<file path="src/rtl/lcd_timing_pkg.sv">
// Shared LCD timing definitions for the pixel writer and the pixel reader.
// Holds the default panel geometry, the colour channel width, the reader
// state encoding and the idle levels of the interface control lines.
package lcd_timing_pkg;

    localparam int HOR_PIX_DEF = 480;
    localparam int VER_PIX_DEF = 272;
    localparam int RGB_W       = 8;

    // dclk + hsync + vsync + den + three colour channels
    localparam int BUS_W = 4 + 3 * RGB_W;

    localparam logic DCLK_IDLE  = 1'b0;
    localparam logic HSYNC_IDLE = 1'b1;
    localparam logic VSYNC_IDLE = 1'b1;
    localparam logic DEN_IDLE   = 1'b0;

    typedef enum logic {
        SEEK,
        FRAME
    } state_t;

endpackage

</file>
<file path="src/rtl/lcd_pixel_reader_if.sv">
// Parallel RGB LCD bus between the pixel writer (master) and the reader
// (slave).
//   lcd_dclk                         pixel clock, gated between frames
//   lcd_hsync / lcd_vsync            active-low line / frame sync
//   lcd_den                          active-high data enable
//   lcd_red / lcd_green / lcd_blue   pixel data
interface lcd_pixel_reader_if;
    import lcd_timing_pkg::*;

    logic             lcd_dclk;
    logic             lcd_hsync;
    logic             lcd_vsync;
    logic             lcd_den;
    logic [RGB_W-1:0] lcd_red;
    logic [RGB_W-1:0] lcd_green;
    logic [RGB_W-1:0] lcd_blue;

    modport master (
        output lcd_dclk, lcd_hsync, lcd_vsync, lcd_den,
        output lcd_red, lcd_green, lcd_blue
    );

    modport slave (
        input lcd_dclk, lcd_hsync, lcd_vsync, lcd_den,
        input lcd_red, lcd_green, lcd_blue
    );

endinterface

</file>
<file path="src/rtl/lcd_input_sync.sv">
// Two-flop bus synchronizer with a per-bit reset value.
//   clk     destination clock
//   rst_n   asynchronous active-low reset (flops load RST_VAL)
//   d       asynchronous input bus
//   q       synchronized bus, two clk cycles after d
module lcd_input_sync #(
    parameter int               WIDTH   = 1,
    parameter logic [WIDTH-1:0] RST_VAL = '0
) (
    input  logic             clk,
    input  logic             rst_n,
    input  logic [WIDTH-1:0] d,
    output logic [WIDTH-1:0] q
);

    logic [WIDTH-1:0] s1;

    always_ff @(posedge clk or negedge rst_n) begin
        if (!rst_n) begin
            s1 <= RST_VAL;
            q  <= RST_VAL;
        end else begin
            s1 <= d;
            q  <= s1;
        end
    end

endmodule

</file>
<file path="src/rtl/lcd_pixel_reader.sv">
// Receive side of the parallel RGB LCD interface. Oversamples the bus in
// clk_48mhz, samples on the synchronized dclk falling edge, rebuilds pixel
// coordinates and flags malformed line/frame geometry.
//   clk_48mhz, reset_n        system clock, async active-low reset
//   lcd                       LCD bus (slave modport)
//   err_clear                 one-cycle pulse clearing both sticky errors
//   pixel_rgb/x/y, pixel_valid  captured pixel and its one-cycle strobe
//   frame_start, frame_done   frame boundary / good-frame pulses
//   line_err, frame_err       sticky geometry errors
module lcd_pixel_reader
    import lcd_timing_pkg::*;
#(
    parameter int HOR_PIX = HOR_PIX_DEF,
    parameter int VER_PIX = VER_PIX_DEF,
    parameter int COORD_W = 16
) (
    input  logic                 clk_48mhz,
    input  logic                 reset_n,
    lcd_pixel_reader_if.slave    lcd,
    input  logic                 err_clear,
    output logic [3*RGB_W-1:0]   pixel_rgb,
    output logic [COORD_W-1:0]   pixel_x,
    output logic [COORD_W-1:0]   pixel_y,
    output logic                 pixel_valid,
    output logic                 frame_start,
    output logic                 frame_done,
    output logic                 line_err,
    output logic                 frame_err
);

    localparam logic [COORD_W-1:0] HOR_C    = COORD_W'(HOR_PIX);
    localparam logic [COORD_W-1:0] VER_C    = COORD_W'(VER_PIX);
    localparam logic [COORD_W-1:0] VER_LAST = COORD_W'(VER_PIX - 1);
    localparam logic [BUS_W-1:0]   SYNC_RST =
        {DCLK_IDLE, HSYNC_IDLE, VSYNC_IDLE, DEN_IDLE, {(3*RGB_W){1'b0}}};

    function automatic logic [COORD_W-1:0] sat_inc(input logic [COORD_W-1:0] v);
        return (v == '1) ? v : v + COORD_W'(1);
    endfunction

    logic [BUS_W-1:0]     bus_raw, bus_s;
    logic                 dclk_s2, dclk_s3, hsync_s, vsync_s, den_s, sample;
    logic [3*RGB_W-1:0]   rgb_s;

    assign bus_raw = {lcd.lcd_dclk, lcd.lcd_hsync, lcd.lcd_vsync, lcd.lcd_den,
                      lcd.lcd_red, lcd.lcd_green, lcd.lcd_blue};

    lcd_input_sync #(
        .WIDTH   (BUS_W),
        .RST_VAL (SYNC_RST)
    ) u_sync (
        .clk   (clk_48mhz),
        .rst_n (reset_n),
        .d     (bus_raw),
        .q     (bus_s)
    );

    assign {dclk_s2, hsync_s, vsync_s, den_s, rgb_s} = bus_s;

    always_ff @(posedge clk_48mhz or negedge reset_n) begin
        if (!reset_n) dclk_s3 <= DCLK_IDLE;
        else          dclk_s3 <= dclk_s2;
    end

    // dclk falling edge: mid-eye for data launched on the rising edge
    assign sample = !dclk_s2 && dclk_s3;

    state_t               state, state_n;
    logic [COORD_W-1:0]   x, x_n, y, y_n, lines_done, lines_n;
    logic                 prev_den, prev_den_n, prev_vsync, prev_vsync_n;
    logic                 frame_bad, bad_n;
    logic                 set_line, set_frame, boundary;
    logic                 valid_n, fstart_n, fdone_n, line_err_n, frame_err_n;
    logic [3*RGB_W-1:0]   rgb_n;
    logic [COORD_W-1:0]   px_n, py_n;

    always_ff @(posedge clk_48mhz or negedge reset_n) begin
        if (!reset_n) begin
            state       <= SEEK;
            x           <= '0;
            y           <= '0;
            lines_done  <= '0;
            prev_den    <= DEN_IDLE;
            prev_vsync  <= VSYNC_IDLE;
            frame_bad   <= 1'b0;
            pixel_rgb   <= '0;
            pixel_x     <= '0;
            pixel_y     <= '0;
            pixel_valid <= 1'b0;
            frame_start <= 1'b0;
            frame_done  <= 1'b0;
            line_err    <= 1'b0;
            frame_err   <= 1'b0;
        end else begin
            state       <= state_n;
            x           <= x_n;
            y           <= y_n;
            lines_done  <= lines_n;
            prev_den    <= prev_den_n;
            prev_vsync  <= prev_vsync_n;
            frame_bad   <= bad_n;
            pixel_rgb   <= rgb_n;
            pixel_x     <= px_n;
            pixel_y     <= py_n;
            pixel_valid <= valid_n;
            frame_start <= fstart_n;
            frame_done  <= fdone_n;
            line_err    <= line_err_n;
            frame_err   <= frame_err_n;
        end
    end

    always_comb begin
        state_n      = state;
        x_n          = x;
        y_n          = y;
        lines_n      = lines_done;
        prev_den_n   = prev_den;
        prev_vsync_n = prev_vsync;
        bad_n        = frame_bad;
        set_line     = 1'b0;
        set_frame    = 1'b0;
        boundary     = 1'b0;
        valid_n      = 1'b0;
        fstart_n     = 1'b0;
        fdone_n      = 1'b0;
        rgb_n        = pixel_rgb;
        px_n         = pixel_x;
        py_n         = pixel_y;

        if (sample) begin
            prev_den_n   = den_s;
            prev_vsync_n = vsync_s;
            unique case (state)
                SEEK: begin
                    if (!vsync_s) begin
                        state_n  = FRAME;
                        x_n      = '0;
                        y_n      = '0;
                        lines_n  = '0;
                        bad_n    = 1'b0;
                        fstart_n = 1'b1;
                    end
                end
                FRAME: begin
                    // Steps are applied in order on x_n/y_n so a pixel in
                    // the vsync sample lands at (0,0).
                    if (!vsync_s && prev_vsync) begin
                        boundary  = 1'b1;
                        set_frame = (lines_done != VER_C);
                        x_n       = '0;
                        y_n       = '0;
                        lines_n   = '0;
                        bad_n     = 1'b0;
                        fstart_n  = 1'b1;
                    end
                    if (!hsync_s) x_n = '0;
                    if (den_s) begin
                        if (x_n < HOR_C) begin
                            if (y_n < VER_C) begin
                                valid_n = 1'b1;
                                rgb_n   = rgb_s;
                                px_n    = x_n;
                                py_n    = y_n;
                            end
                            x_n = sat_inc(x_n);
                        end else begin
                            set_line = 1'b1;
                            bad_n    = 1'b1;
                        end
                        if (y_n >= VER_C) begin
                            set_frame = 1'b1;
                            bad_n     = 1'b1;
                        end
                    end else if (prev_den && !boundary) begin
                        // End of line is judged on the registered x, so an
                        // hsync arriving with the den fall does not mask it.
                        // A den fall coinciding with vsync belongs to the
                        // discarded frame and is not counted.
                        if (x != HOR_C) begin
                            set_line = 1'b1;
                            bad_n    = 1'b1;
                        end
                        fdone_n = (y == VER_LAST) && !frame_bad && (x == HOR_C);
                        x_n     = '0;
                        y_n     = sat_inc(y);
                        lines_n = sat_inc(lines_done);
                    end
                end
                default: state_n = SEEK;
            endcase
        end

        // set takes priority over a simultaneous clear
        line_err_n  = (line_err  && !err_clear) || set_line;
        frame_err_n = (frame_err && !err_clear) || set_frame;
    end

endmodule

</file>
<file path="src/flat_wrapper.sv">
// flat-port wrapper written by rule: the top's interface ports become plain ports
module lcd_pixel_reader_flat import lcd_timing_pkg::*;
#(
    parameter int HOR_PIX = HOR_PIX_DEF,
    parameter int VER_PIX = VER_PIX_DEF,
    parameter int COORD_W = 16
)
  (clk_48mhz, reset_n, err_clear, pixel_rgb, pixel_x, pixel_y, pixel_valid, frame_start, frame_done, line_err, frame_err, lcd_lcd_dclk, lcd_lcd_hsync, lcd_lcd_vsync, lcd_lcd_den, lcd_lcd_red, lcd_lcd_green, lcd_lcd_blue);
  lcd_pixel_reader_if lcd_i ();
  input  logic clk_48mhz;
  input  logic reset_n;
  input  logic err_clear;
  output logic [3*RGB_W-1:0] pixel_rgb;
  output logic [COORD_W-1:0] pixel_x;
  output logic [COORD_W-1:0] pixel_y;
  output logic pixel_valid;
  output logic frame_start;
  output logic frame_done;
  output logic line_err;
  output logic frame_err;
  input wire logic [$bits(lcd_i.lcd_dclk)-1:0] lcd_lcd_dclk;
  input wire logic [$bits(lcd_i.lcd_hsync)-1:0] lcd_lcd_hsync;
  input wire logic [$bits(lcd_i.lcd_vsync)-1:0] lcd_lcd_vsync;
  input wire logic [$bits(lcd_i.lcd_den)-1:0] lcd_lcd_den;
  input wire logic [$bits(lcd_i.lcd_red)-1:0] lcd_lcd_red;
  input wire logic [$bits(lcd_i.lcd_green)-1:0] lcd_lcd_green;
  input wire logic [$bits(lcd_i.lcd_blue)-1:0] lcd_lcd_blue;
  assign lcd_i.lcd_dclk = lcd_lcd_dclk;
  assign lcd_i.lcd_hsync = lcd_lcd_hsync;
  assign lcd_i.lcd_vsync = lcd_lcd_vsync;
  assign lcd_i.lcd_den = lcd_lcd_den;
  assign lcd_i.lcd_red = lcd_lcd_red;
  assign lcd_i.lcd_green = lcd_lcd_green;
  assign lcd_i.lcd_blue = lcd_lcd_blue;
  lcd_pixel_reader #(.HOR_PIX(HOR_PIX), .VER_PIX(VER_PIX), .COORD_W(COORD_W)) u_core (.clk_48mhz(clk_48mhz), .reset_n(reset_n), .lcd(lcd_i), .err_clear(err_clear), .pixel_rgb(pixel_rgb), .pixel_x(pixel_x), .pixel_y(pixel_y), .pixel_valid(pixel_valid), .frame_start(frame_start), .frame_done(frame_done), .line_err(line_err), .frame_err(frame_err));
endmodule
</file>
<file path="config.mk">
export PLATFORM = ihp-sg13g2
export DESIGN_NAME = lcd_pixel_reader_flat
export DESIGN_NICKNAME = d
export VERILOG_FILES = /design/src/rtl/lcd_timing_pkg.sv /design/src/rtl/lcd_pixel_reader_if.sv /design/src/rtl/lcd_input_sync.sv /design/src/rtl/lcd_pixel_reader.sv /design/src/flat_wrapper.sv
export SDC_FILE = /design/constraint.sdc
export NUM_CORES = 1
export LEC_CHECK = 0
export ABC_AREA = 1
export BUFFER_PORTS_ARGS = -buffer_cell sg13g2_buf_2
export CELL_PAD_IN_SITES_DETAIL_PLACEMENT = 0
export CELL_PAD_IN_SITES_GLOBAL_PLACEMENT = 1
export CORE_UTILIZATION = 47
export DETAILED_ROUTE_END_ITERATION = 6
export GPL_ROUTABILITY_DRIVEN = 0
export PLACE_DENSITY_LB_ADDON = 0.05
export SYNTH_ARGS = -nofsm -noshare
export SYNTH_HDL_FRONTEND = slang
export SYNTH_SLANG_ARGS = --single-unit
export TNS_END_PERCENT = 100
</file>
<file path="constraint.sdc">
create_clock -name clk_48mhz -period 1.6 [get_ports clk_48mhz]
set_input_delay 0.16 -clock clk_48mhz [delete_from_list [all_inputs] [get_ports clk_48mhz]]
set_output_delay 0.16 -clock clk_48mhz [all_outputs]
set_load 0.01 [all_outputs]
</file>
* Word-level counts from Yosys, hierarchy flattened
Cells that the tools add are included.
Cells by class: eq/ne operators 10, magnitude comparators 3, bitwise logic cells 1, reduce and logical (&&, ||, !) cells 18, add/subtract/negate cells 3, mux-type cells 57
Operators with widths (count):
- 16-bit 2-to-1 mux | 19
- 16-bit case mux with 2 select lines | 3
- 16-bit by 1-bit adder with 16-bit output (second input constant) | 3
- 16-bit equality test (second input constant) | 3
- 1-bit 2-to-1 mux | 33
- 16-bit by 9-bit equality test with 1-bit output (second input constant) | 2
- 16-bit by 9-bit < comparator with 1-bit output (second input constant) | 2
- 16-bit by 9-bit inequality test with 1-bit output (second input constant) | 2
- 16-bit by 9-bit >= comparator with 1-bit output (second input constant) | 1
- 4-bit inequality test (second input constant) | 2
- 1-bit logical AND | 7
- 3-bit AND reduction | 2
- 1-bit logical NOT | 5
- 5-bit AND reduction | 1
- 1-bit case mux with 2 select lines | 2
- 1-bit logical OR | 2
- 2-bit inequality test (second input constant) | 1
- 2-bit AND reduction | 1
- 1-bit NOT | 1
Storage, ports and cells: output and inout port bits 61, bits in registers 170

* Logic depth before layout (Yosys ltp)
Gate-level depths: netlist (run 1).
depth in word-level cells 12, gate-level depth with buffers 13, depth with buffers taken out 12

* By module
Synthesis (run 1) repeated with hierarchy kept, for this count alone.
Second synthesis, totals: cell total of the unflattened synthesis 595, area total of the unflattened synthesis 12252.4 um2
Modules (own cells, without submodules):
- lcd_pixel_reader | times used 1, cells an instance 535, area an instance 9480.0 um2
- lcd_input_sync | times used 1, cells an instance 60, area an instance 2772.4 um2

* Worst setup path after synthesis (run 1)
OpenSTA, ideal clock, no wires.
path type reg-to-reg, from reg u_core.prev_vsync, to reg u_core.pixel_y[0], cell stages (with the launch flop) 14, setup slack 0.305 ns, setup time 0.127 ns, arrival time 1.168 ns, path through dfrbpq_1 > inv_4 > nand2_2 > buf_8 > nand2_1 > nand2_1 > nor2_2 > nand3_1 > nor2_2 > nand2_2 > buf_8 > buf_16 > buf_16 > o21ai_1
Between the ends: longest elaborated chain between the ends 7, elaborated cells between the ends (all ways) 11, those cells by class order compare: 2; mux: 7; reduce/logical: 2
RTL lines:
- from (decl) | RTL line lcd_pixel_reader.sv:70 | logic prev_den, prev_den_n, prev_vsync, prev_vsync_n;
- from (signal assigned) | RTL line lcd_pixel_reader.sv:100 | prev_vsync <= prev_vsync_n;
- 1-bit logical AND * | RTL line lcd_pixel_reader.sv:148 | if (!vsync_s && prev_vsync) begin
- 16-bit 2-to-1 mux | RTL line lcd_pixel_reader.sv:148
- 16-bit 2-to-1 mux | RTL line lcd_pixel_reader.sv:157 | if (!hsync_s) x_n = '0;
- 16-bit 2-to-1 mux | RTL line lcd_pixel_reader.sv:134 | unique case (state)
- 16-bit 2-to-1 mux | RTL line lcd_pixel_reader.sv:131 | if (sample) begin
- 16-bit by 9-bit < comparator with 1-bit output | RTL line lcd_pixel_reader.sv:159 | if (x_n < HOR_C) begin
- 5-bit AND reduction (no source line)
- to (signal assigned) | RTL line lcd_pixel_reader.sv:104 | pixel_y <= py_n;
- to (decl) | RTL line lcd_pixel_reader.sv:23 | output logic [COORD_W-1:0] pixel_y,
Mark *: on every way between the ends. The rest lies on a longest branch, timed or not. The select of a mux whose other input is x is not followed. A chain may end at the register's enable or synchronous reset.

* Worst setup path after layout (run 1)
from reg u_core.u_sync.q[24], to reg u_core.lines_done[9]
Between the ends: longest elaborated chain between the ends 2, elaborated cells between the ends (all ways) 4, those cells by class eq/ne: 1; mux: 2; reduce/logical: 1
RTL lines:
- from (decl) | RTL line lcd_input_sync.sv:13 | output logic [WIDTH-1:0] q
- from (signal assigned) | RTL line lcd_input_sync.sv:21 | q <= RST_VAL;
- from (signal assigned) | RTL line lcd_input_sync.sv:24 | q <= s1;
- 4-bit inequality test (no source line) / 16-bit 2-to-1 mux (equally long branches)
- 3-bit AND reduction (no source line) / 16-bit case mux with 2 select lines (equally long branches)
- to (signal assigned) | RTL line lcd_pixel_reader.sv:98 | lines_done <= lines_n;
- to (decl) | RTL line lcd_pixel_reader.sv:69 | logic [COORD_W-1:0] x, x_n, y, y_n, lines_done, lines_n;
Several ways; a longest one is shown, not always the timed one.

==> metrics.cfg, run 1 <==
[logic_synthesis]
synth_cells = 630
synth_area_sq_um = 12600
syn_avg_cell_area_sq_um = 20.0
yosys_warnings = 1
yosysSeqAreaShare = 0.661
yosysMostFrequentCell = dfrbpq_1
ys_types = 30
yosys.area.top_type = dfrbpq_1
yosys-top-cells-area = dfrbpq_1 66%, nand2_1 5.8%, mux2_1 3.6%, o21ai_1 3.1%, nor2_1 2.6%
yosys_register_bits = 170
synth_top_area_frac = 0.661
ys.flop_type = dfrbpq_1
synthTopCellsByCount = 170 x dfrbpq_1, 100 x nand2_1, 52 x inv_1
synth_nets = 661

[power]
static-leakage-power_uw = 0.753
p_per_area_nw_per_um2 = 732
vdd_drop_max_mv = 10.5

[routing]
metal3WireLength_mm = 10.6
drtAntennaViolNets = 0
metal2_length_mm = 11.4
drc = 0
routed_via_density = 5.83
vias = 5042
metal4WireLength_um = 453
wl_per_cell_um = 26.0
firstDrtPassIters = 4
wirelength_mm = 22.5
drt_iter0_markers = 231

[sta]
finalHoldViolCount = 0
drv_fanout = 1
max_freq_mhz = 667
tightest_slew_ns = 0.264
maxSlewViolCount = 0
finalCritPeriodShare = 0.937
finClkSkew_ns = 0.0212
setup_violations = 0
max-slew-margin-rel = 0.895
fin_hold_ws_ns = 0.0644
timing.final.ws_setup_ns = 0.101
fin_crit_ns = 1.50

[worst_setup_path]
path_class = reg2reg
ff2ff_path_depth = 11
cpPeakStageDelay_ns = 0.18
r2r_start = u_core.u_sync.q[24]
r2r-end = u_core.lines_done[9]
cp.arrival_ns = 1.76
critPathCaptureType = flip-flop
crit_fanout = 6
cpMaxStageDelayCell = dfrbpq_1
startpoint_type = flip-flop
path_cells = inv_2 > nand2_1 > buf_2 > nor2_1 > nand3_1 > nand2b_1 > nor2_1 > nand2b_1 > a21oi_1 > nand3_1 > o21ai_1
rrSetupSlack_ns = 0.10
required_ns = 1.86

[clocking]
cts_tree = built
clk_pin_slew_ns = 0.03
cts.sinks = 170
clk_latency_ns = 0.38
clock_tree.buffer_depth = 3
htreeDepth = 5
cts_buffers = 49
cts_root_buffer = buf_8

[floorplanning]
ios = 92
die_x_um = 199
fp.dieH_um = 199
core_sq_um = 25900
row_count = 42
start_util = 0.486
tap_cells = 0
dieArea_sq_um = 39500

[run_status]
violations = max-fanout violations
outcome = complete, but fails checks

[layout]
multi_input_area_sq_um = 3580
drive_above_1_share = 0.224
area_growth_pct = 25.2
fin_util = 0.609
fillers = 1291
antenna_cells = 0
regArea_sq_um = 8330
fin_nets = 888
stdcell_count = 865

[worst_hold_path]
min_path_type = in2async

[global_route]
grt.total_usage = 0.0782
grt_pass1_wl_mm = 35.7
grt_antenna_before_repair = 0
gr-usage-metal3 = 0.130
grt_pass1_vias = 5358
top_usage_layer = Metal2
grt_overflow = 0
grt_max_degree = 17
use_metal2 = 0.187
metal4_usage = 0.000785

[place]
pre_cts_ws_ns = 0.109
portBuffers = 91
dp_hpwl_mm = 16.2
dpl.cell_count = 773

[flow_run]
cap_violations = 0

-- logic make-up after synthesis --
logic type / Yosys count / synth area share
and+or+nand+nor: 275 / 0.185
DFF: 170 / 0.661
buffers and inverters: 82 / 0.0588
AOI/OAI and AO/OA: 73 / 0.0539
muxes: 25 / 0.0360
xor gates and xnor gates: 5 / 0.00576
-- cell type report --
type / instances / share of cell area
Inverter: 61 / 0.0228
Clock buffer: 49 / 0.0954
Multi-Input combinational cell: 378 / 0.227
Timing Repair Buffer: 197 / 0.123
Clock inverter: 10 / 0.00345
Sequential cell: 170 / 0.528
-- flip-flops by register name, summed over array words and instances, names as in the netlist --
name and cells:
u_core.pixel_x 16, u_core.frame_err 1, u_core.x 16, u_core.frame_start 1, u_core.state 1, u_core.pixel_valid 1, u_core.frame_bad 1, u_core.prev_vsync 1
u_core.dclk_s3 1, u_core.y 16, u_core.prev_den 1, u_core.line_err 1, u_core.u_sync.q 28, u_core.pixel_rgb 24, u_core.pixel_y 16, u_core.u_sync.s1 28
u_core.frame_done 1, u_core.lines_done 16
-- worst max-delay path: cells and delay by family (launching register included) --
kind	cells	cell delay [ns]
and+or+nand+nor	7	0.85
AOI/OAI and AO/OA	2	0.12
DFF	1	0.18
buffers and inverters	2	0.22
-- routing by layer --
metal   vias to the layer above  part of all wire
Metal1                     2689                 -
Metal2                     2274              0.51
Metal3                       77              0.47
Metal4                        2             0.020
Metal5                        -           0.00013
-- metrics by stage --
stage	setup TNS (ns)	total power (uW)	area, sq um
2_1_floorplan	0	6790	12600
3_3_place_gp	0	7180	13700
3_5_place_dp	0	7190	13700
4_1_cts	0	11600	15700
5_1_grt	-0.0295	11900	15800
6_report	0	11500	15800
-- cell usage in the layout, fill, tap and decap left out, types with 6 or more instances in the layout --
cell,n
dfrbpq_1,169
buf_2,105
nand2_1,97
inv_1,62
buf_1,56
nor2_1,46
o21ai_1,43
buf_8,34
nand3_1,33
dlygate4sd3_1,29
mux2_1,25
a21oi_1,25
nor2b_1,24
nor3_1,19
buf_16,16
nand4_1,14
nand2b_1,11
nand2_2,8
nor3_2,7
nor4_1,6
inv_2,6
buf_4,6
-- how the worst max path moves through the flow --
stage | startpoint | endpoint | slack [ns] | cells after the start
finish | u_core.u_sync.q[24] | u_core.lines_done[9] | 0.10 | 11
global route | u_core.prev_vsync | u_core.x[7] | -0.03 | 13
CTS | u_core.prev_vsync | u_core.x[7] | 0.08 | 13
detailed placement | u_core.prev_vsync | u_core.x[7] | 0.11 | 13
global placement | u_core.y[15] | u_core.pixel_rgb[2] | 0.16 | 10
floorplan | u_core.prev_vsync | u_core.pixel_y[0] | 0.30 | 13
-- where the power goes --
part           total [uW]  switching [uW]  internal, uW
sequential           6380             156          6220
combinational         819             411           408
clock                4340            1360          2980
-- repair_timing --
| item | CTS | global route |
|---|---|---|
| resized for setup | 0 | 11 |
| setup buffers | 0 | 4 |
| endpoints found under the setup margin | 0 | 28 |
| hold buffers | 29 | 0 |
| hold endpoints to repair | 29 | 0 |
Note: power is estimated with default switching activity, not from simulation.
==> run 2, diff against run 1 <==
SETUP_SLACK_MARGIN = 0.15   (was default)
==> run 2 against run 1 <==
The flow still finishes with violations (max-fanout violations); clock power barely moved; global-route usage about the same; sequential share of layout area is 2.2 points lower; first-iteration DRC count shrank 3.0%; final area grew 4.6%; core utilization grew 2.8 points; setup slack gained 0.061 ns; register-to-register slack improved by 0.06 ns; die area is the same; sequential power barely moved; critical path type unchanged; highest routed layer unchanged.
==> metrics.cfg, run 2 (same netlist as run 1, synthesis figures left out) <==
[sta]
max-slew-margin-rel = 0.892  ; was 0.895
finClkSkew_ns = 0.0139  ; was 0.0212 ns
fin_crit_ns = 1.44  ; was 1.50 ns
maxSlewViolCount = 0  ; unchanged
grt_setup_unrepaired = true
max_freq_mhz = 696  ; was 667 MHz
drv_fanout = 1  ; unchanged
tightest_slew_ns = 0.271  ; was 0.264 ns
finalHoldViolCount = 0  ; unchanged
setup_violations = 0  ; unchanged
setup_tns_ns = 0  ; unchanged
finalCritPeriodShare = 0.899  ; was 0.937

[worst_setup_path]
r2r_start = u_core.prev_vsync  ; was u_core.u_sync.q[24]
cp.arrival_ns = 1.69  ; was 1.76 ns
path_cells = inv_4 > nand2_2 > buf_8 > nand2_2 > nand2_2 > nor2_2 > nand3_1 > nor2_2 > nand2_2 > buf_2 > buf_8 > buf_1 > mux2_1  ; was inv_2 > nand2_1 > buf_2 > nor2_1 > nand3_1 > nand2b_1 > nor2_1 > nand2b_1 > a21oi_1 > nand3_1 > o21ai_1
crit_path_frequent_cell = nand2_2
critPathCaptureType = flip-flop  ; unchanged
cpPeakStageDelay_ns = 0.19  ; was 0.18 ns
crit_path_start = u_core.prev_vsync  ; was u_core.u_sync.q[24]
cpMaxStageDelayCell = dfrbpq_2  ; was dfrbpq_1
crit_fanout = 8  ; was 6
path_class = reg2reg  ; unchanged
required_ns = 1.85  ; was 1.86 ns
startpoint_type = flip-flop  ; unchanged

[floorplanning]
die_x_um = 199  ; unchanged
tap_cells = 0  ; unchanged
start_util = 0.486  ; unchanged
fp.dieH_um = 199  ; unchanged
row_count = 42  ; unchanged
dieArea_sq_um = 39500  ; unchanged
core_sq_um = 25900  ; unchanged
ios = 92  ; unchanged

[routing]
drt_iter0_markers = 224  ; was 231
wl_per_cell_um = 25.6  ; was 26.0 um
firstDrtPassIters = 4  ; unchanged
routed_via_density = 5.74  ; was 5.83
drc = 0  ; unchanged
vias = 5147  ; was 5042
drtAntennaViolNets = 0  ; unchanged
wirelength_mm = 22.9  ; was 22.5 mm

[layout]
fillers = 1240  ; was 1291
drive_above_1_share = 0.263  ; was 0.224
antenna_cells = 0  ; unchanged
top_regs = u_core.u_sync.q (28), u_core.u_sync.s1 (28), u_core.pixel_rgb (24)  ; unchanged
final_common_cell = dfrbpq_1  ; unchanged
stdcell_count = 897  ; was 865
fin_nets = 920  ; was 888
area_growth_pct = 30.9  ; was 25.2%
final_cell_mix = 163 x dfrbpq_1, 106 x buf_2, 89 x nand2_1  ; was 169 x dfrbpq_1, 105 x buf_2, 97 x nand2_1

[clocking]
clock_tree.buffer_depth = 3  ; unchanged
cts_root_buffer = buf_8  ; unchanged
cts_tree = built  ; unchanged
cts.sinks = 170  ; unchanged
cts_buffers = 49  ; unchanged
clk_pin_slew_ns = 0.03  ; about the same
htreeDepth = 5  ; unchanged
clk_latency_ns = 0.38  ; about the same

[run_status]
outcome = complete, but fails checks  ; unchanged
violations = max-fanout violations  ; unchanged

[global_route]
grt_max_degree = 17  ; unchanged
grt.total_usage = 0.0782  ; about the same
grt_pass1_vias = 5360  ; was 5358
grt_antenna_before_repair = 0  ; unchanged
grt_pass1_wl_mm = 35.7  ; about the same
grt_overflow = 0  ; unchanged

[power]
p_per_area_nw_per_um2 = 707  ; was 732 nW/um^2
vdd_drop_max_mv = 11.1  ; was 10.5 mV
static-leakage-power_uw = 0.724  ; was 0.753 uW

[place]
portBuffers = 91  ; unchanged
dp_hpwl_mm = 16.2  ; unchanged
dpl.cell_count = 773  ; unchanged

[worst_hold_path]
min_path_type = in2async  ; unchanged

[flow_run]
cap_violations = 0  ; unchanged

run 2: cell count changes in the layout (fill, tap and decap cells not counted), sizes merged:
| cell | before | now |
|---|---|---|
| buf | 217 | 249 |
run 2: power by group:
| part | internal (uW) | total (uW) | switching, uW |
|---|---|---|---|
| Clock | 2980 | 4350 | 1370 |
| Sequential | 6230 | 6380 | 158 |
| Combinational | 481 | 918 | 437 |
| Total | 9690 | 11700 | 1960 |
run 2: repair_timing:
| item | in CTS | in global routing |
|---|---|---|
| setup buffers | 1 | 35 |
| hold endpoints to repair | 29 | 0 |
| resized for setup | 4 | 74 |
| hold buffers | 29 | 0 |
| setup endpoints to repair | 25 | 82 |
| pin swaps | 0 | 23 |
run 2: critical path, delay by kind of cell (launching register included):
family	cells	cell delay [ns]
DFF	1	0.19
muxes	1	0.14
and+or+nand+nor	7	0.56
buffers and inverters	5	0.42
run 2: worst paths after layout:
path	endpoint	cells past startpoint	slack, ns
min in group clk_48mhz	u_core.u_sync.q[17]	0	0.19
hold reg to reg	u_core.u_sync.q[17]	0	0.19
max in group asynchronous	u_core.u_sync.q[5]	4	0.97
setup reg to reg	u_core.pixel_rgb[1]	13	0.16
setup / recovery	u_core.pixel_rgb[1]	13	0.16
hold / removal	u_core.y[13]	1	0.07
run 2: final cells by class:
type	count	area, sq um	area share
inverter	61	396	0.0240
clock buffer	49	1500	0.0912
multi-input combinational	378	3660	0.222
timing repair buffer	229	2540	0.154
clock inverter	10	54.4	0.00330
sequential	170	8340	0.506
run 2: routing by layer:
| metal | track usage | wire, um | up-vias |
|---|---|---|---|
| Metal5 | 0 | 6 | - |
| Metal4 | 0.00146 | 453 | 2 |
| Metal3 | 0.130 | 10700 | 85 |
| Metal2 | 0.187 | 11800 | 2306 |
| Metal1 | - | - | 2754 |
run 2: through the flow:
step	hold slack, ns	worst slack (ns)	total power (uW)	utilization	cell area (sq um)
after CTS	0.0806	0.164	11600	0.607	15700
after global placement	0.185	0.165	7180	0.527	13700
after global routing	0.0468	0.0190	12000	0.636	16500
after floorplan	0.184	0.305	6790	-	12600
final	0.0702	0.162	11700	0.636	16500
after detailed placement	0.184	0.109	7190	0.527	13700
==> run 3, diff against run 2 <==
SYNTH_HIERARCHICAL = 1   (was default)
==> run 3 against run 2 <==
The run still ends with max-fanout violations unresolved; non-clock buffer count decreased by 3; fmax decreased by 2.8%; final area decreased by 1.3%; first-iteration DRC count increased by 13%; setup slack got worse by 0.041 ns; critical path type unchanged; critical endpoint is now u_core/y[8]; highest routed layer is now Metal4.
==> metrics.cfg, run 3 <==
[worst_setup_path]
cp-endpoint = u_core/y[8]  ; was u_core.pixel_rgb[1]
path_cells = nand3_1 > nor3_2 > nand4_1 > buf_1 > buf_1 > buf_1 > buf_1 > buf_1 > xnor2_1 > a22oi_1 > nand3_1 > o21ai_1  ; was inv_4 > nand2_2 > buf_8 > nand2_2 > nand2_2 > nor2_2 > nand3_1 > nor2_2 > nand2_2 > buf_2 > buf_8 > buf_1 > mux2_1
path_class = reg2reg  ; unchanged
cp.arrival_ns = 1.72  ; was 1.69 ns
required_ns = 1.84  ; was 1.85 ns
crit_fanout = 4  ; was 8
cpMaxStageDelayCell = dfrbpq_2  ; unchanged
crit_path_start = u_core/y[1]  ; was u_core.prev_vsync
r2r-end = u_core/y[8]  ; was u_core.pixel_rgb[1]
critPathCaptureType = flip-flop  ; unchanged
crit_path_frequent_cell = buf_1  ; was nand2_2
startpoint_type = flip-flop  ; unchanged
r2r_start = u_core/y[1]  ; was u_core.prev_vsync
rrSetupSlack_ns = 0.12  ; was 0.16 ns
cpPeakStageDelay_ns = 0.20  ; was 0.19 ns
ff2ff_path_depth = 12  ; was 13

[layout]
top_regs = u_core/u_sync/q (28), u_core/u_sync/s1 (28), u_core/pixel_rgb (24)  ; was u_core.u_sync.q (28), u_core.u_sync.s1 (28), u_core.pixel_rgb (24)
final_common_cell = dfrbpq_1  ; unchanged
drive_above_1_share = 0.275  ; was 0.263
fin_nets = 889  ; was 920
finalInstanceArea_sq_um = 16300  ; was 16500 sq um
final_cell_mix = 163 x dfrbpq_1, 101 x buf_2, 76 x buf_1  ; was 163 x dfrbpq_1, 106 x buf_2, 89 x nand2_1
area_growth_pct = 32.9  ; was 30.9%
antenna_cells = 0  ; unchanged

[logic_synthesis]
yosys_warnings = 5  ; was 1
synth_top_area_frac = 0.680  ; was 0.661
syn_avg_cell_area_sq_um = 20.6  ; was 20.0 sq um
yosys-top-cells-area = dfrbpq_1 68%, mux2_1 4.3%, nand2_1 4.2%, o21ai_1 3.2%, inv_1 2.7%  ; was dfrbpq_1 66%, nand2_1 5.8%, mux2_1 3.6%, o21ai_1 3.1%, nor2_1 2.6%
yosysSeqAreaShare = 0.680  ; was 0.661
synthTopCellsByCount = 170 x dfrbpq_1, 71 x nand2_1, 61 x inv_1  ; was 170 x dfrbpq_1, 100 x nand2_1, 52 x inv_1
synth_cells = 595  ; was 630
yosys_register_bits = 170  ; unchanged
ys_types = 30  ; unchanged
synth_nets = 626  ; was 661
ys.flop_type = dfrbpq_1  ; unchanged
yosys.area.top_type = dfrbpq_1  ; unchanged
yosysMostFrequentCell = dfrbpq_1  ; unchanged
synth_area_sq_um = 12300  ; was 12600 sq um

[sta]
tightest_slew_ns = 0.309  ; was 0.271 ns
drv_fanout = 1  ; unchanged
fin_crit_ns = 1.48  ; was 1.44 ns
max-slew-margin-rel = 0.877  ; was 0.892
setup_tns_ns = 0  ; unchanged
grt_setup_unrepaired = true  ; unchanged
finClkSkew_ns = 0.00707  ; was 0.0139 ns
finalHoldViolCount = 0  ; unchanged
finalCritPeriodShare = 0.924  ; was 0.899
maxSlewViolCount = 0  ; unchanged
max_freq_mhz = 676  ; was 696 MHz
fin_hold_ws_ns = 0.0698  ; was 0.0702 ns
setup_violations = 0  ; unchanged

[clocking]
clk_pin_slew_ns = 0.03  ; about the same
clock_tree.buffer_depth = 3  ; unchanged
cts_root_buffer = buf_8  ; unchanged
cts_buffers = 49  ; unchanged
cts.sinks = 170  ; unchanged
clk_latency_ns = 0.37  ; was 0.38 ns
htreeDepth = 5  ; unchanged
cts_tree = built  ; unchanged

[global_route]
gr-usage-metal3 = 0.124  ; was 0.130
grt_pass1_vias = 5330  ; was 5360
metal4_usage = 0.00115  ; was 0.00146
use_metal2 = 0.194  ; was 0.187
grt_antenna_before_repair = 0  ; unchanged
grt_pass1_wl_mm = 35.1  ; was 35.7 mm
top_usage_layer = Metal2  ; unchanged
grt.total_usage = 0.0778  ; was 0.0782
grt_max_degree = 17  ; unchanged
grt_overflow = 0  ; unchanged

[floorplanning]
start_util = 0.480  ; was 0.486
core_sq_um = 25500  ; was 25900 sq um
fp.dieH_um = 196  ; was 199 um
dieArea_sq_um = 38600  ; was 39500 sq um
tap_cells = 0  ; unchanged
die_x_um = 196  ; was 199 um
row_count = 42  ; unchanged
ios = 92  ; unchanged

[routing]
routed_via_density = 5.81  ; was 5.74
wl_per_cell_um = 25.8  ; was 25.6 um
firstDrtPassIters = 4  ; unchanged
drtAntennaViolNets = 0  ; unchanged
wirelength_mm = 22.3  ; was 22.9 mm
drt_iter0_markers = 254  ; was 224
drc = 0  ; unchanged
vias = 5033  ; was 5147

[power]
p_comb_frac = 0.096  ; was 0.079
p_int_uw = 9980  ; was 9690 uW
switching_power_uw = 2120  ; was 1960 uW
p_per_area_nw_per_um2 = 744  ; was 707 nW/um^2
p_seq_frac = 0.545  ; was 0.548
p_sw_frac = 0.175  ; was 0.168
static-leakage-power_uw = 0.711  ; was 0.724 uW
vdd_drop_max_mv = 9.37  ; was 11.1 mV
power_frac_clock = 0.359  ; was 0.373

[place]
dp_hpwl_mm = 15.8  ; was 16.2 mm
postPlaceCellArea_sq_um = 13600  ; was 13700 sq um
portBuffers = 91  ; unchanged

[worst_hold_path]
min_path_type = in2async  ; unchanged

[run_status]
violations = max-fanout violations  ; unchanged
outcome = complete, but fails checks  ; unchanged

[flow_run]
cap_violations = 0  ; unchanged

==> run 3: changes by cell type after synthesis, moves of 6 or more <==
cell,before,now
a21oi_1,25,14
nor3_1,22,29
inv_1,52,61
nand3_1,33,17
nand2b_1,12,2
buf_8,6,0
nand2_1,100,71
nor2_1,46,36
==> run 3: critical path, delay by kind of cell, from the launching register on <==
| family | cells | cell delay, ns |
|---|---|---|
| AO/OA/AOI/OAI | 2 | 0.15 |
| AND/OR/NAND/NOR | 4 | 0.56 |
| XOR/XNOR | 1 | 0.09 |
| flip-flops | 1 | 0.20 |
| buffers and inverters | 5 | 0.37 |
==> run 3: how the worst min path moves through the flow <==
| stage | from | depth (start not counted) | end |
|---|---|---|---|
| 3_3_place_gp | u_core/u_sync/s1[9] | 0 | u_core/u_sync/q[9] |
| 4_1_cts | reset_n | 1 | u_core/lines_done[0] |
| 2_1_floorplan | u_core/u_sync/s1[0] | 0 | u_core/u_sync/q[0] |
| 6_report | reset_n | 1 | u_core/lines_done[0] |
| 5_1_grt | reset_n | 1 | u_core/lines_done[0] |
| 3_5_place_dp | u_core/u_sync/s1[14] | 0 | u_core/u_sync/q[14] |
==> run 3: area by class of cell <==
cell class | instances | area [sq um]
repair buffers | 226 | 2440
inverters | 71 | 454
clock inverters | 10 | 54.4
flip-flops and latches | 170 | 8340
clock buffers | 49 | 1500
fillers | 1213 | 9250
multi-input cells | 340 | 3490
==> run 3: per-layer routing <==
layer / wire length, um / share of wire
Metal5: 0 / 0
Metal2: 12100 / 0.54
Metal4: 414 / 0.019
Metal3: 9840 / 0.44
==> run 3: kinds of logic after synthesis <==
kind of cell	Yosys count	synth area share
and+or+nand+nor	232	0.168
muxes	29	0.0429
DFF	170	0.680
AOI/OAI and AO/OA	72	0.0570
buffers and inverters	85	0.0443
xor gates and xnor gates	7	0.00829
==> run 3: power by group through the flow <==
stage | clock, uW | sequential (uW) | combinational (uW)
final | 4350 | 6590 | 1160
after floorplan | 0 | 6650 | 444
after CTS | 4400 | 6580 | 1080
after global routing | 4580 | 6630 | 1280
after global placement | 0 | 6620 | 1020
after detailed placement | 0 | 6630 | 1020
==> run 3: timing repair <==
action / CTS / global route
pin swaps: 5 / 16
resized for setup: 1 / 64
setup endpoints to repair: 35 / 90
setup buffers: 8 / 25
gates cloned: 0 / 0
hold endpoints to repair: 29 / 0
hold buffers: 29 / 0
==> run 3: stage by stage <==
step	setup WS [ns]	total power, uW	util	instances
2_1_floorplan	0.259	7100	-	595
3_3_place_gp	0.139	7640	0.532	745
3_5_place_dp	0.0784	7650	0.532	745
4_1_cts	0.146	12100	0.615	841
5_1_grt	0.0418	12500	0.638	866
6_report	0.121	12100	0.638	866
